[src/rtl/apb_pkg.sv]
// Shared definitions for the APB master: FSM state encoding and default timeout length.
package apb_pkg;

    localparam int TIMEOUT_CYCLES_DEF = 16;

    typedef enum logic [1:0] {
        ST_IDLE   = 2'd0,
        ST_SETUP  = 2'd1,
        ST_ACCESS = 2'd2
    } apb_state_t;

endpackage

[src/rtl/apb_master.sv]
// Single-transfer APB master: request handshake in IDLE, SETUP/ACCESS phases, registered response pulse.
// Optional ACCESS timeout enabled by defining APB_MASTER_TIMEOUT_EN.
module apb_master
    import apb_pkg::*;
#(
    parameter int ADDR_W         = 5,
    parameter int DATA_W         = 8,
    parameter int TIMEOUT_CYCLES = TIMEOUT_CYCLES_DEF
) (
    input  logic              PCLK,
    input  logic              PRESETN,
    input  logic              req_valid,
    output logic              req_ready,
    input  logic [ADDR_W-1:0] req_addr,
    input  logic              req_write,
    input  logic [DATA_W-1:0] req_wdata,
    output logic              rsp_valid,
    output logic [DATA_W-1:0] rsp_rdata,
    output logic              rsp_err,
    output logic              rsp_timeout,
    output logic [ADDR_W-1:0] PADDR,
    output logic              PSEL,
    output logic              PENABLE,
    output logic              PWRITE,
    output logic [DATA_W-1:0] PWDATA,
    input  logic [DATA_W-1:0] PRDATA,
    input  logic              PREADY,
    input  logic              PSLVERR
);

    apb_state_t        r_state;
    apb_state_t        w_state_next;
    logic              w_accept;
    logic              w_done;
    logic              w_timeout;
    logic [ADDR_W-1:0] r_paddr;
    logic              r_pwrite;
    logic [DATA_W-1:0] r_pwdata;
    logic              r_rsp_valid;
    logic [DATA_W-1:0] r_rsp_rdata;
    logic              r_rsp_err;

    always_ff @(posedge PCLK or negedge PRESETN) begin
        if (!PRESETN) begin
            r_state <= ST_IDLE;
        end else begin
            r_state <= w_state_next;
        end
    end

    always_comb begin
        w_state_next = r_state;
        w_accept     = 1'b0;
        w_done       = 1'b0;
        case (r_state)
            ST_IDLE: begin
                if (req_valid) begin
                    w_accept     = 1'b1;
                    w_state_next = ST_SETUP;
                end
            end
            ST_SETUP: w_state_next = ST_ACCESS;
            ST_ACCESS: begin
                if (PREADY) begin
                    w_done       = 1'b1;
                    w_state_next = ST_IDLE;
                end else if (w_timeout) begin
                    w_state_next = ST_IDLE;
                end
            end
            default: w_state_next = ST_IDLE;
        endcase
    end

`ifdef APB_MASTER_TIMEOUT_EN
    localparam int CNT_W = $clog2(TIMEOUT_CYCLES + 1);
    localparam logic [CNT_W-1:0] CNT_MAX = CNT_W'(TIMEOUT_CYCLES);

    logic [CNT_W-1:0] r_cnt;
    logic             r_rsp_timeout;

    // Counter reads 1 in the first ACCESS cycle, so it equals the ACCESS cycle number.
    always_ff @(posedge PCLK or negedge PRESETN) begin
        if (!PRESETN) begin
            r_cnt <= '0;
        end else if (r_state == ST_SETUP) begin
            r_cnt <= CNT_W'(1);
        end else if (r_state == ST_ACCESS && !PREADY && r_cnt != CNT_MAX) begin
            r_cnt <= r_cnt + CNT_W'(1);
        end
    end

    assign w_timeout = (r_state == ST_ACCESS) && !PREADY && (r_cnt == CNT_MAX);

    always_ff @(posedge PCLK or negedge PRESETN) begin
        if (!PRESETN) begin
            r_rsp_timeout <= 1'b0;
        end else if (w_done) begin
            r_rsp_timeout <= 1'b0;
        end else if (w_timeout) begin
            r_rsp_timeout <= 1'b1;
        end
    end

    assign rsp_timeout = r_rsp_timeout;
`else
    assign w_timeout   = 1'b0;
    assign rsp_timeout = 1'b0;
`endif

    always_ff @(posedge PCLK or negedge PRESETN) begin
        if (!PRESETN) begin
            r_paddr  <= '0;
            r_pwrite <= 1'b0;
            r_pwdata <= '0;
        end else if (w_accept) begin
            r_paddr  <= req_addr;
            r_pwrite <= req_write;
            r_pwdata <= req_wdata;
        end
    end

    always_ff @(posedge PCLK or negedge PRESETN) begin
        if (!PRESETN) begin
            r_rsp_valid <= 1'b0;
            r_rsp_rdata <= '0;
            r_rsp_err   <= 1'b0;
        end else begin
            r_rsp_valid <= w_done | w_timeout;
            if (w_done) begin
                r_rsp_rdata <= r_pwrite ? '0 : PRDATA;
                r_rsp_err   <= PSLVERR;
            end else if (w_timeout) begin
                r_rsp_rdata <= '0;
                r_rsp_err   <= 1'b1;
            end
        end
    end

    assign req_ready = (r_state == ST_IDLE);
    assign PSEL      = (r_state != ST_IDLE);
    assign PENABLE   = (r_state == ST_ACCESS);
    assign PADDR     = r_paddr;
    assign PWRITE    = r_pwrite;
    assign PWDATA    = r_pwdata;
    assign rsp_valid = r_rsp_valid;
    assign rsp_rdata = r_rsp_rdata;
    assign rsp_err   = r_rsp_err;

endmodule

[config.mk]
export PLATFORM = asap7
export DESIGN_NAME = apb_master
export DESIGN_NICKNAME = d
export VERILOG_FILES = /design/src/rtl/apb_pkg.sv /design/src/rtl/apb_master.sv
export SDC_FILE = /design/constraint.sdc
export NUM_CORES = 1
export LEC_CHECK = 0
export ABC_AREA = 1
export BUFFER_PORTS_ARGS = -buffer_cell BUFx2_ASAP7_75t_R
export CAP_MARGIN = 20
export CORE_ASPECT_RATIO = 0.75
export CORE_UTILIZATION = 51
export CORNER = BC
export CTS_CLUSTER_SIZE = 40
export DETAILED_ROUTE_END_ITERATION = 10
export PLACE_DENSITY_LB_ADDON = 0.3
export SETUP_SLACK_MARGIN = 15.0
export SYNTH_ARGS = -nofsm -noshare
export SYNTH_HDL_FRONTEND = slang
export SYNTH_SLANG_ARGS = --single-unit
[constraint.sdc]
# times in ps, capacitances in fF
create_clock -name PCLK -period 180 [get_ports PCLK]
set_input_delay 18 -clock PCLK [delete_from_list [all_inputs] [get_ports PCLK]]
set_output_delay 18 -clock PCLK [all_outputs]
set_load 2 [all_outputs]
[asap7_excerpts/config.mk]
# Excerpt of asap7/config.mk
# The design's config.mk overrides what is set with ?=.
export DONT_USE_CELLS          = *x1p*_ASAP7* *xp*_ASAP7*
export DONT_USE_CELLS          += SDF* ICG*
export PLACE_DENSITY ?= 0.60
export MIN_ROUTING_LAYER       ?= M2
export MIN_CLK_ROUTING_LAYER   ?= M4
export MAX_ROUTING_LAYER       ?= M7
[asap7_excerpts/tech.lef]
# Excerpt of asap7/lef/asap7_tech_1x_201209.lef
LAYER M1
  TYPE ROUTING ;
  DIRECTION VERTICAL ;
  PITCH 0.036 ;
  WIDTH 0.018 ;
END M1
LAYER M2
  TYPE ROUTING ;
  DIRECTION HORIZONTAL ;
  WIDTH 0.018 ;
  PITCH 0.045 0.036 ;
END M2
LAYER M3
  TYPE ROUTING ;
  DIRECTION VERTICAL ;
  PITCH 0.036 ;
  WIDTH 0.018 ;
END M3
LAYER M4
  TYPE ROUTING ;
  DIRECTION HORIZONTAL ;
  PITCH 0.048 ;
  WIDTH 0.024 ;
END M4
LAYER M5
  TYPE ROUTING ;
  DIRECTION VERTICAL ;
  PITCH 0.048 ;
  WIDTH 0.024 ;
END M5
LAYER M6
  TYPE ROUTING ;
  DIRECTION HORIZONTAL ;
  PITCH 0.064 ;
  WIDTH 0.032 ;
END M6
LAYER M7
  TYPE ROUTING ;
  DIRECTION VERTICAL ;
  PITCH 0.064 ;
  WIDTH 0.032 ;
  TYPE ROUTING ;
  DIRECTION VERTICAL ;
END M7
# Excerpt of asap7/lef/asap7sc7p5t_28_R_1x_220121a.lef
SITE asap7sc7p5t
  CLASS CORE ;
  SIZE 0.054 BY 0.270 ;
END asap7sc7p5t
[asap7_excerpts/setRC.tcl]
# Excerpt of asap7/setRC.tcl
# Resistance in kohm and capacitance in fF, per um of wire. Final timing uses extracted values instead.
set_layer_rc -layer M2 -resistance 4.62311E-02 -capacitance 1.84542E-01
set_layer_rc -layer M3 -resistance 3.63251E-02 -capacitance 1.53955E-01
set_layer_rc -layer M4 -resistance 2.03083E-02 -capacitance 1.89434E-01
set_layer_rc -layer M5 -resistance 1.93005E-02 -capacitance 1.71593E-01
set_layer_rc -layer M6 -resistance 1.18619E-02 -capacitance 1.76146E-01
set_layer_rc -layer M7 -resistance 1.25311E-02 -capacitance 1.47030E-01
set_wire_rc -signal -resistance 3.23151E-02 -capacitance 1.73323E-01
set_wire_rc -clock -resistance 5.13971E-02 -capacitance 1.44549E-01
[asap7_excerpts/cells.lib]
/* Parts of the Liberty data used for synthesis and timing (excerpt, values as in the source).
   Cells: for some kinds of gate, the type with the most total area after synthesis of run 1. Some
   cells of the worst setup path after layout of run 1 are included. Some of that path's arcs have
   their delay table, with only the index points near the path's slews and loads. Further tables are
   examples, with their first few index points only. All files have the units and conditions of the
   first. Everything else is left out. */
/* asap7/lib/NLDM/asap7sc7p5t_INVBUF_RVT_FF_nldm_220122.lib.gz */
library (asap7sc7p5t_INVBUF_RVT_FF_nldm_211120) {
  delay_model : table_lookup;
  capacitive_load_unit (1,ff);
  leakage_power_unit : "1pW";
  time_unit : "1ps";
  voltage_unit : "1V";
  input_threshold_pct_fall : 50;
  input_threshold_pct_rise : 50;
  nom_temperature : 0;
  nom_voltage : 0.77;
  output_threshold_pct_fall : 50;
  output_threshold_pct_rise : 50;
  slew_lower_threshold_pct_fall : 10;
  slew_lower_threshold_pct_rise : 10;
  slew_upper_threshold_pct_fall : 90;
  slew_upper_threshold_pct_rise : 90;
  operating_conditions (PVT_0P77V_0C) {
    process : 1;
    temperature : 0;
    voltage : 0.77;
  }
  lu_table_template (delay_template_7x7_x1) {
    variable_1 : input_net_transition;
    variable_2 : total_output_net_capacitance;
  }
  cell (BUFx3_ASAP7_75t_R) {
    area : 0.08748;
    pin (Y) {
      direction : output;
      function : "A";
      max_capacitance : 92.16;
      timing () {
        related_pin : "A";
        timing_sense : positive_unate;
        timing_type : combinational;
        cell_fall (delay_template_7x7_x1) {
          index_1 ("20, 40");
          index_2 ("1.44, 2.88");
          values ( \
            "16.8735, 18.4813", \
            "21.4569, 23.1935" \
          );
        }
      }
    }
    pin (A) {
      direction : input;
      capacitance : 0.693513;
    }
  }
  cell (BUFx6f_ASAP7_75t_R) {
    area : 0.1458;
    pin (Y) {
      direction : output;
      function : "A";
      max_capacitance : 184.32;
      timing () {
        related_pin : "A";
        timing_sense : positive_unate;
        timing_type : combinational;
        cell_rise (delay_template_7x7_x1) {
          index_1 ("10, 20");
          index_2 ("2.88, 5.76");
          values ( \
            "12.7552, 14.4453", \
            "15.2904, 17.0001" \
          );
        }
        cell_fall (delay_template_7x7_x1) {
          index_1 ("5, 10");
          index_2 ("2.88, 5.76");
          values ( \
            "11.6621, 13.293", \
            "13.3651, 14.9841" \
          );
        }
      }
    }
    pin (A) {
      direction : input;
      capacitance : 1.33316;
    }
  }
  cell (INVx1_ASAP7_75t_R) {
    area : 0.04374;
    leakage_power () {
      value : 32.6162;
    }
    pin (Y) {
      direction : output;
      function : "!A";
      max_capacitance : 46.08;
    }
    pin (A) {
      direction : input;
      capacitance : 0.683716;
    }
  }
  cell (INVx4_ASAP7_75t_R) {
    area : 0.08748;
    pin (Y) {
      direction : output;
      function : "!A";
      max_capacitance : 184.32;
      timing () {
        related_pin : "A";
        timing_sense : negative_unate;
        timing_type : combinational;
        cell_fall (delay_template_7x7_x1) {
          index_1 ("5, 10");
          index_2 ("2.88, 5.76");
          values ( \
            "4.56909, 6.31053", \
            "5.67323, 7.83062" \
          );
        }
      }
    }
    pin (A) {
      direction : input;
      capacitance : 2.5933;
    }
  }
}
/* asap7/lib/NLDM/asap7sc7p5t_OA_RVT_FF_nldm_211120.lib.gz */
library (asap7sc7p5t_OA_RVT_FF_nldm_211120) {
  cell (OAI21x1_ASAP7_75t_R) {
    area : 0.11664;
    leakage_power () {
      value : 91.5746;
    }
    pin (Y) {
      direction : output;
      function : "(!A1 * !A2) + (!B)";
      max_capacitance : 46.08;
    }
    pin (A1) {
      direction : input;
      capacitance : 1.23921;
    }
    pin (A2) {
      direction : input;
      capacitance : 1.07892;
    }
    pin (B) {
      direction : input;
      capacitance : 1.37889;
    }
  }
}
/* asap7/lib/NLDM/asap7sc7p5t_SIMPLE_RVT_FF_nldm_211120.lib.gz */
library (asap7sc7p5t_SIMPLE_RVT_FF_nldm_250407) {
  lu_table_template (delay_template_7x7) {
    variable_1 : input_net_transition;
    variable_2 : total_output_net_capacitance;
  }
  cell (NAND2x2_ASAP7_75t_R) {
    area : 0.1458;
    pin (Y) {
      direction : output;
      function : "(!A) + (!B)";
      max_capacitance : 92.16;
      timing () {
        related_pin : "A";
        timing_sense : negative_unate;
        timing_type : combinational;
        cell_rise (delay_template_7x7) {
          index_1 ("5, 10");
          index_2 ("2.88, 5.76, 11.52");
          values ( \
            "9.71987, 13.6363, 21.3366", \
            "11.3785, 15.3199, 23.0438" \
          );
        }
      }
    }
    pin (A) {
      direction : input;
      capacitance : 2.09909;
    }
    pin (B) {
      direction : input;
      capacitance : 2.22176;
    }
  }
  cell (NOR2x1_ASAP7_75t_R) {
    area : 0.08748;
    cell_leakage_power : 45.8729;
    leakage_power () {
      value : 45.8729;
    }
    pin (Y) {
      direction : output;
      function : "(!A * !B)";
      max_capacitance : 46.08;
    }
    pin (A) {
      direction : input;
      capacitance : 1.08944;
    }
    pin (B) {
      direction : input;
      capacitance : 1.10419;
    }
  }
}
/* asap7/lib/NLDM/asap7sc7p5t_SEQ_RVT_FF_nldm_220123.lib */
library (asap7sc7p5t_SEQ_RVT_FF_nldm_220123) {
  lu_table_template (delay_template_7x7) {
    variable_1 : input_net_transition;
    variable_2 : total_output_net_capacitance;
  }
  power_lut_template (passive_power_template_7x1) {
    variable_1 : input_transition_time;
  }
  cell (DFFASRHQNx1_ASAP7_75t_R) {
    area : 0.37908;
    leakage_power () {
      value : 190.671;
    }
    pin (QN) {
      direction : output;
      function : "IQN";
      max_capacitance : 46.08;
      timing () {
        related_pin : "CLK";
        timing_sense : non_unate;
        timing_type : rising_edge;
        cell_fall (delay_template_7x7) {
          index_1 ("20, 40");
          index_2 ("1.44, 2.88");
          values ( \
            "44.7739, 51.0991", \
            "48.9207, 55.2367" \
          );
        }
      }
    }
    pin (CLK) {
      direction : input;
      capacitance : 0.503152;
      internal_power () {
        when : "(!D * !RESETN * !SETN * !QN)";
        rise_power (passive_power_template_7x1) {
          index_1 ("5, 10");
          values ( \
            "0.3345, 0.32966" \
          );
        }
      }
    }
    pin (D) {
      direction : input;
      capacitance : 0.623429;
    }
    pin (RESETN) {
      direction : input;
      capacitance : 0.802909;
    }
    pin (SETN) {
      direction : input;
      capacitance : 1.16446;
    }
    ff (IQN,IQNN) {
      clear : "!SETN";
      clocked_on : "CLK";
      next_state : "!D";
      preset : "!RESETN";
    }
  }
}
---- Use of the excerpt's cells after synthesis of run 1 ----
cells by type
  cell                          count  area (um2)
  DFFASRHQNx1                   26     9.856
  OAI21x1                       29     3.383
  INVx1                         43     1.881
  NOR2x1                        18     1.575
  BUFx6f                        2      0.292
  NAND2x2                       2      0.292
  BUFx3                         2      0.175
  INVx4                         1      0.087
  types not in the excerpt (9)  27     2.581
  all cells                     150    20.120

---- Cell delays on the worst setup path of the routed design of run 1 ----
Loads are pin plus wire capacitance. Wire resistance can move a delay away from a plain table lookup.
launch
  kind .................................... reg-to-output
  clock arrival at the launching flip-flop .. 36.7 ps
arcs
  cell         arc      transitions  wire delay to the input (ps)  input slew (ps)  output load (fF)  cell delay (ps)  output arrival (ps)
  DFFASRHQNx1  CLK->QN  rise->fall   0.0                           30.6             1.69              48.0             84.7
  BUFx3        A->Y     fall->fall   0.2                           20.7             2.29              17.9             102.7
  NAND2x2      A->Y     fall->rise   0.3                           7.8              3.01              10.8             113.8
  BUFx6f       A->Y     rise->rise   0.2                           18.7             4.06              15.4             129.4
  INVx4        A->Y     rise->fall   0.9                           8.5              2.20              4.8              135.1
  BUFx6f       A->Y     fall->fall   0.2                           5.3              2.22              11.3             146.7
at the end point
  data arrival time ....................... 146.9 ps
  required time ........................... 162.0 ps
  setup slack ............................. 15.1 ps

==> flow_summary.yaml, run 1 <==
setup_path:
  cpMostUsedCell: "BUFx6f"
  slowest_delay_ps: 48
  critPathArrivalTime_ps: 147
  cp-end-kind: "primary output"
  r2r-start: "r_state[0]"
  worst-path-stages: 5
  reg2reg_to: "PWDATA[7]"
  slowest_stage: "DFFASRHQNx1"
  critical_path_required_ps: 162
  crit_type: "reg2out"
  cp_top_family: "buffers and inverters"
  critPathMaxFanout: 2
  path_buf_inv: 4
  reg2reg_depth: 7
  critical_path.startpoint_type: "register"
  rrSetupSlack_ps: 17
  crit_path_cell_trace: "BUFx3 > NAND2x2 > BUFx6f > INVx4 > BUFx6f"
floorplan:
  die-area_um2: 68.8
  start_util_pct: 54.6
  core_area_um2: 36.8
  pin_count: 55
  std_cell_rows: 19
  fp.dieH_um: 7.44
  die_width_um: 9.25
logic_synthesis:
  ys_types: 17
  synth_seq_cells: 26
  netlist_area_um2: 20.1
  seq_area_frac_synth_pct: 49.0
  yosys_most_used_dff: "DFFASRHQNx1"
  synth_warnings: 1
  synth.top_cell.area_share_pct: 49.0
  synthTopCellsByArea: "DFFASRHQNx1, OAI21x1, INVx1"
  async_flop_share_pct: 100
  netlist_instances: 150
  synth_largest_area_cell: "DFFASRHQNx1"
  syn_area_per_cell_um2: 0.134
  yosys-top-cells-count: "INVx1, OAI21x1, DFFASRHQNx1, NOR2x1"
  synthMostInstantiatedCell: "INVx1"
detailed_routing:
  wl_um: 389
  wl_m4_um: 46
  ant_nets: 0
  vias: 1558
  wire_per_inst_um: 1.29
  wl_m3_um: 182
  wl_m2_um: 128
  dr.pass1.iters: 2
  drc: 0
  drt_iter0_drc: 12
  vias_per_cell: 5.18
sta:
  finalHoldViolations: 0
  fin_skew_ps: 3.13
  tns_ps: 0
  slew_headroom_pct: 72.9
  min_period_ps: 165
  tightest_slew_ps: 86.9
  finalCritPeriodShare_pct: 91.6
  max_freq_mhz: 6070
  drv_slew: 0
  setup_viol: 0
  grt_setup_unrepaired: "true"
clocking:
  clkSinkCount: 26
  cts_max_level: 1
  cts_buffers: 3
  insertion_delay_ps: 37
  ctsLongestPathBuffers: 2
  cts.clk_slew.worst_paths_ps: 31
  cts-root-buf: "BUFx2"
  cts_tree: "built"
layout:
  layout.nets: 291
  final-seq-area_um2: 9.86
  n_antenna_cell: 0
  multiInputGateArea_um2: 7.60
  area_growth_pct: 45.6
  utilization_pct: 79.5
  final_cells: 301
  design_area_um2: 29.3
  n_fill_cell: 188
  drive_gt1_share_pct: 41.4
global_routing:
  first_global_vias: 1473
  grt_max_degree: 27
  grt_usage_pct: 7.06
  grt_pass1_wl_um: 635
  grt-ovfl-total: 0
pwr:
  cellPowerDensity_nw_per_um2: 44500
  seq_power_share_pct: 31.8
  ir_drop_uv: 14400
  internal-power_mw: 0.763
  p_clk_share_pct: 8.6
  pwr-share-comb_pct: 59.6
  leakage_nw: 13.0
  p_sw_mw: 0.540
  switching_share_pct: 41.5
  total_power_mw: 1.30
place:
  dp_hpwl_um: 283
  place_inst: 262
  numPortBuffers: 53
  post_dp_cell_area_um2: 25.8
  gp_congestion: 0.518
min_path:
  holdPathStages: 4
  min_path_type: "in2reg"
  min_to: "PADDR[4]"
  min_from: "req_addr[4]"
flow_run:
  drv_cap: 0
outcome:
  status: "finished, final reports clean"
area by class of cell:
cell class,instances,area share [%]
sequential,26,33.6
multi-input combinational,70,25.9
timing repair buffer,91,24.3
inverter,45,6.97
tie,27,4.03
tap,38,3.78
clock buffer,4,1.34
power by group through the flow:
stage          combinational (mW)  clock, mW  sequential, mW
2_1_floorplan               0.495          0           0.416
3_3_place_gp                0.654          0           0.425
3_5_place_dp                0.658          0           0.427
4_1_cts                     0.701      0.113           0.415
5_1_grt                     0.814      0.116           0.419
6_report                    0.777      0.112           0.414
repair_timing:
action / 4_1_cts / 5_1_grt
hold endpoints to repair: 41 / 9
pin swaps: 1 / 0
setup endpoints to repair: 3 / 11
resized for setup: 0 / 10
setup buffers: 5 / 6
hold buffers: 17 / 7
metrics by stage:
step	hold WS, ps	setup WS (ps)
2_1_floorplan	1.10	36.3
3_3_place_gp	30.9	25.9
3_5_place_dp	31.0	23.4
4_1_cts	0.180	13.2
5_1_grt	-0.0716	11.1
6_report	0.656	15.1
logic make-up after synthesis:
family,Yosys count,share of synthesized area (%)
buf+inv,52,13.5
compound gates,38,21.9
simple gates,32,15.2
flops,26,49.0
other cells,2,0.435
per-layer routing:
layer  share of wire [%]  global-route usage, %  vias to the layer above
M1                     -                      -                      634
M2                    33                   14.3                      804
M3                    47                   12.9                       85
M4                    12                   4.80                       35
M5                   8.2                   3.19                        0
M6                     0                      0                        0
M7                     0                      0                        -
flip-flops by register name (all words and copies together) (netlist names):
| signal | count |
|---|---|
| PWDATA | 8 |
| PADDR | 5 |
| PWRITE | 1 |
| rsp_valid | 1 |
| rsp_err | 1 |
| r_state | 2 |
| rsp_rdata | 8 |
worst reg2reg max path: cells and delay by family, from the launching register on:
kind	cells	stage delay (ps)
AOI/OAI and AO/OA	1	21
and+or+nand+nor	2	30
buffers and inverters	4	52
DFF	1	48
worst max path at each step:
| stage | from | to |
|---|---|---|
| final | r_state[0] | req_ready |
| after global routing | r_state[0] | req_ready |
| after CTS | r_state[0] | req_ready |
| after detailed placement | r_state[1] | rsp_rdata[0] |
| after global placement | r_state[1] | rsp_rdata[0] |
| after floorplan | r_state[1] | rsp_rdata[0] |
cells in the final DEF, fill, tap and decap left out:
cell type	count
AOI21x1	8
INVx4	1
NOR2x1	18
BUFx8	1
TIELOx1	1
NAND3x1	1
NAND2x1	2
BUFx2	77
BUFx3	13
OAI21x1	29
NAND2x2	2
TIEHIx1	26
INVx2	2
NAND3x2	1
DFFASRHQNx1	26
INVx1	42
AND2x2	8
AO21x1	1
BUFx6f	4
Power figures use the tool's default switching activity.
==> run 2, diff against run 1 <==
--- a/config.mk
+++ b/config.mk
@@ -7,13 +7,13 @@
 export LEC_CHECK = 0
 export ABC_AREA = 1
 export BUFFER_PORTS_ARGS = -buffer_cell BUFx2_ASAP7_75t_R
-export CAP_MARGIN = 20
+export CAP_MARGIN = 15
 export CORE_ASPECT_RATIO = 0.75
-export CORE_UTILIZATION = 51
+export CORE_UTILIZATION = 46
 export CORNER = BC
 export CTS_CLUSTER_SIZE = 40
 export DETAILED_ROUTE_END_ITERATION = 10
-export PLACE_DENSITY_LB_ADDON = 0.3
+export PLACE_DENSITY = 0.74
 export SETUP_SLACK_MARGIN = 15.0
 export SYNTH_ARGS = -nofsm -noshare
 export SYNTH_HDL_FRONTEND = slang
==> constraint.sdc (replaced) <==
# times in ps, capacitances in fF
create_clock -name PCLK -period 145 [get_ports PCLK]
set_input_delay 14.5 -clock PCLK [delete_from_list [all_inputs] [get_ports PCLK]]
set_output_delay 14.5 -clock PCLK [all_outputs]
set_load 2 [all_outputs]
==> run 2 against run 1 <==
  * The run now ends with setup timing unresolved
  * Total power increased by 37%
  * Critical path depth decreased by 1
  * Clock-buffer cell count did not move
  * Non-clock buffer count increased by 26
  * Largest cell class unchanged
==> flow_summary.yaml, run 2 (synthesized netlist as in run 1, its figures left out) <==
sta:
  finalCritPeriodShare_pct: 111
  min_period_ps: 162
  fin_skew_ps: 2.72
  grt_setup_unrepaired: "true"
  setup_ws_ps: -16.6
  tightest_slew_ps: 86.0
  drv_slew: 0
  finalHoldViolations: 0
  slew_headroom_pct: 73.1
  tns_ps: -258
  max_freq_mhz: 6190
  setup_viol: 28
layout:
  n_fill_cell: 209
  layout.nets: 317
  mostFrequentLayoutCell: "BUFx2"
  design_area_um2: 32.1
  layout_common_cells: "BUFx2, INVx1, OAI21x1, DFFASRHQNx1, TIEHIx1"
  utilization_pct: 78.7
  n_antenna_cell: 0
  area_growth_pct: 59.7
  multiInputGateArea_um2: 7.65
  drive_gt1_share_pct: 48.8
  final-seq-area_um2: 9.86
floorplan:
  std_cell_rows: 20
  start_util_pct: 49.3
  fp.dieH_um: 7.73
  die_width_um: 9.64
  die-area_um2: 74.5
  pin_count: 55
  core_area_um2: 40.8
detailed_routing:
  vias: 1741
  wire_per_inst_um: 1.42
  drt_iter0_drc: 20
  wl_m2_um: 142
  vias_per_cell: 5.29
  wl_um: 466
  drc: 0
  dr.pass1.iters: 2
  ant_nets: 0
  wl_m3_um: 239
  wl_m4_um: 53
global_routing:
  grt-ovfl-total: 0
  first_global_vias: 1799
  grt_usage_pct: 8.01
  grt_max_degree: 27
  grt_pass1_wl_um: 754
setup_path:
  critical_path_required_ps: 131
  reg2reg_depth: 7
  crit_type: "reg2out"
  reg2reg_to: "rsp_rdata[2]"
  critPathArrivalTime_ps: 147
  critPathMaxFanout: 3
  rrSetupSlack_ps: -13
  critical_path.startpoint_type: "register"
  cp-end-kind: "primary output"
  r2r-start: "r_state[1]"
place:
  numPortBuffers: 53
  gp_congestion: 0.517
  place_ws_ps: 7.34
  post_dp_cell_area_um2: 26.3
  dp_hpwl_um: 320
min_path:
  holdPathStages: 4
  min_from: "PSLVERR"
  min_path_type: "in2reg"
  min_to: "rsp_err"
outcome:
  violations: "setup timing"
  status: "finished with violations"
pwr:
  leakage_nw: 15.5
  ir_drop_uv: 18600
  cellPowerDensity_nw_per_um2: 55500
  total_power_mw: 1.78
clocking:
  clkSinkCount: 26
  cts.clk_slew.worst_paths_ps: 31
  insertion_delay_ps: 37
  cts_buffers: 3
  cts_tree: "built"
  cts-root-buf: "BUFx2"
  ctsLongestPathBuffers: 2
  cts_max_level: 1
flow_run:
  drv_cap: 0
[run 2: worst max path at each step]
stage | startpoint | end | cells past startpoint | slack, ps
after detailed placement | r_state[1] | rsp_rdata[5] | 4 | 7
after CTS | r_state[1] | PENABLE | 4 | -16
after global routing | r_state[1] | PENABLE | 4 | -21
after global placement | r_state[1] | rsp_rdata[0] | 4 | 13
final | r_state[1] | PENABLE | 4 | -17
after floorplan | r_state[0] | PADDR[0] | 6 | 8
[run 2: final cells by class]
cell class	count	share of cell area (%)
flip-flops and latches	26	30.7
repair buffers	117	30.4
multi-input cells	70	23.8
well taps	40	3.63
clock buffers	4	1.23
tie cells	27	3.68
inverters	45	6.58
[run 2: worst max-delay path, cell delays in order, from the launching register on]
cell	delay, ps
DFFASRHQNx1	57
BUFx3	21
NOR2x2	8
BUFx6f	13
BUFx6f	11
[run 2: power breakdown]
group	internal (mW)	leakage [nW]	switching [mW]
combinational	0.544	12.2	0.583
sequential	0.457	3.01	0.0587
clock	0.0595	0.283	0.0808
[run 2: metal layers]
layer  vias up  part of all wire [%]  GRT usage [%]
M1         685                     -              -
M2         914                    30           15.9
M3         105                    51           17.0
M4          37                    11           3.85
M5           0                   6.4           2.53
M6           0                     0              0
M7           -                     0              0
[run 2: repair_timing]
item                                    4_1_cts  5_1_grt
resized for setup                            18       13
endpoints found under the setup margin       24       39
endpoints found under the hold margin        49        0
hold buffers                                 40        0
pin swaps                                     3        3
cloned                                        1        0
setup buffers                                10        7
[run 2: metrics by stage]
| step | hold slack (ps) | std cells |
|---|---|---|
| CTS | 2.74 | 322 |
| floorplan | -2.40 | 175 |
| detailed placement | 27.7 | 267 |
| global placement | 27.3 | 267 |
| finish | 2.81 | 329 |
| global route | 1.29 | 329 |
==> run 3, diff against run 2 <==
--- a/config.mk
+++ b/config.mk
@@ -9,11 +9,13 @@
 export BUFFER_PORTS_ARGS = -buffer_cell BUFx2_ASAP7_75t_R
 export CAP_MARGIN = 15
 export CORE_ASPECT_RATIO = 0.75
+export CORE_MARGIN = 2.5
 export CORE_UTILIZATION = 46
 export CORNER = BC
 export CTS_CLUSTER_SIZE = 40
 export DETAILED_ROUTE_END_ITERATION = 10
 export PLACE_DENSITY = 0.74
+export RECOVER_POWER = 50
 export SETUP_SLACK_MARGIN = 15.0
 export SYNTH_ARGS = -nofsm -noshare
 export SYNTH_HDL_FRONTEND = slang
==> run 3 against run 2 <==
  * Clock skew up 1.3 ps
  * Hold slack gained 0.81 ps
  * Routed wire length rose by 17%
  * The run still ends with setup timing unresolved
  * Cell area rose by 2.1%
  * Largest cell class is now buffers
  * Clock-buffer cell count shrank 1
  * Utilization rose by 1.7 points
  * Sequential power is essentially flat
  * Total power up 2.9%
  * Flip-flop and latch count unchanged
  * Largest power group unchanged
  * Critical endpoint unchanged
==> flow_summary.yaml, run 3 (synthesized netlist as in run 1, its figures left out) <==
outcome:
  status: "finished with violations"
  violations: "setup timing"
detailed_routing:
  wire_per_inst_um: 1.63
  wl_m2_um: 168
  wl_um: 547
  ant_nets: 0
  vias_per_cell: 5.19
  dr.pass1.iters: 4
  drc: 0
  vias: 1739
  drt_iter0_drc: 36
  wl_m4_um: 58
  wl_m3_um: 269
floorplan:
  die-area_um2: 136
  die_width_um: 12.6
  core_area_um2: 40.8
  pin_count: 55
  start_util_pct: 49.3
  std_cell_rows: 20
  fp.dieH_um: 10.7
min_path:
  min_from: "PSLVERR"
  holdPathStages: 4
  min_path_type: "in2reg"
  min_to: "rsp_err"
flow_run:
  drv_cap: 0
setup_path:
  slowest_delay_ps: 55
  reg2reg_to: "PWDATA[6]"
  r2r-start: "r_state[0]"
  cpMostUsedCell: "BUFx6f"
  critical_path_required_ps: 131
  critPathMaxFanout: 2
  rrSetupSlack_ps: -14
  critical_path.startpoint_type: "register"
  reg2reg_depth: 7
  critPathArrivalTime_ps: 147
  cp-end-kind: "primary output"
  slowest_stage: "DFFASRHQNx1"
  crit_type: "reg2out"
  crit_path_cell_trace: "BUFx3 > NOR2x2 > BUFx6f > BUFx6f"
layout:
  n_fill_cell: 174
  mostFrequentLayoutCell: "BUFx2"
  layout.nets: 323
  final_cells: 335
  area_growth_pct: 63.1
  layout_common_cells: "BUFx2, INVx1, OAI21x1, DFFASRHQNx1, TIEHIx1"
  n_antenna_cell: 0
  utilization_pct: 80.4
  drive_gt1_share_pct: 51.2
place:
  place_inst: 268
  numPortBuffers: 53
  gp_congestion: 0.533
  dp_hpwl_um: 384
clocking:
  ctsLongestPathBuffers: 2
  cts_tree: "built"
  clkSinkCount: 26
  cts-root-buf: "BUFx2"
  cts_buffers: 3
  insertion_delay_ps: 38
  cts_max_level: 1
  cts.clk_slew.worst_paths_ps: 35
sta:
  drv_slew: 0
  setup_ws_ps: -16.8
  finalHoldViolations: 0
  grt_setup_unrepaired: "true"
  finalCritPeriodShare_pct: 112
  max_freq_mhz: 6180
  tightest_slew_ps: 82.3
  setup_viol: 26
  min_period_ps: 162
  hold_ws_ps: 3.62
  slew_headroom_pct: 74.3
  fin_skew_ps: 4.05
pwr:
  leakage_nw: 15.9
  cellPowerDensity_nw_per_um2: 55900
  ir_drop_uv: 17500
global_routing:
  grt_max_degree: 27
  grt-ovfl-total: 0
  first_global_vias: 1742
  grt_usage_pct: 4.86
  grt_pass1_wl_um: 848
[run 3: final cells by class]
| type | instances | area (um2) | share of cell area [%] |
|---|---|---|---|
| multi-input cells | 72 | 8.09 | 24.7 |
| tie cells | 27 | 1.18 | 3.60 |
| well taps | 40 | 1.17 | 3.55 |
| clock inverters | 1 | 0.0729 | 0.222 |
| flip-flops and latches | 26 | 9.86 | 30.0 |
| repair buffers | 121 | 10.0 | 30.6 |
| clock buffers | 3 | 0.219 | 0.666 |
| inverters | 45 | 2.20 | 6.71 |
[run 3: report_power, final]
group,switching (mW),internal (mW),leakage [nW]
registers,0.0593,0.457,3.01
logic,0.617,0.583,12.7
clock network,0.0868,0.0326,0.179
total,0.763,1.07,15.9
[run 3: through the flow]
| stage | worst slack, ps | cell area (um2) | power (mW) | setup TNS, ps |
|---|---|---|---|---|
| global route | -21.4 | 32.8 | 1.91 | -307 |
| detailed placement | 8.89 | 26.4 | 1.40 | 0 |
| CTS | -16.3 | 31.1 | 1.68 | -82.7 |
| floorplan | 7.83 | 21.3 | 1.14 | 0 |
| global placement | 9.40 | 26.4 | 1.38 | 0 |
| finish | -16.8 | 32.8 | 1.84 | -216 |
[run 3: critical path: cells and delay by family (launching register included)]
| family | cells | cell delay [ps] |
|---|---|---|
| simple gates | 1 | 8 |
| buf+inv | 3 | 45 |
| flops | 1 | 55 |
[run 3: worst max-delay path by stage]
stage / startpoint / endpoint / slack (ps) / cells past startpoint
after floorplan: r_state[0] / PADDR[0] / 8 / 6
after global placement: r_state[1] / rsp_rdata[3] / 9 / 4
final: r_state[1] / PENABLE / -17 / 4
after detailed placement: r_state[0] / PSEL / 9 / 3
after CTS: r_state[1] / PENABLE / -16 / 4
after global routing: r_state[1] / PENABLE / -21 / 4
[run 3: metal layers]
metal | up-vias | GRT usage, % | part of all wire, %
M1 | 700 | - | -
M2 | 903 | 8.81 | 31
M3 | 96 | 9.84 | 49
M4 | 40 | 2.87 | 11
M5 | 0 | 2.35 | 9.1
M6 | 0 | 0 | 0
M7 | - | 0 | 0
[run 3: repair_timing]
action / 4_1_cts / 5_1_grt
hold buffers: 40 / 0
pin swaps: 3 / 5
cloned: 2 / 0
resized for setup: 18 / 23
hold endpoints to repair: 49 / 0
setup buffers: 8 / 13
endpoints found under the setup margin: 28 / 46
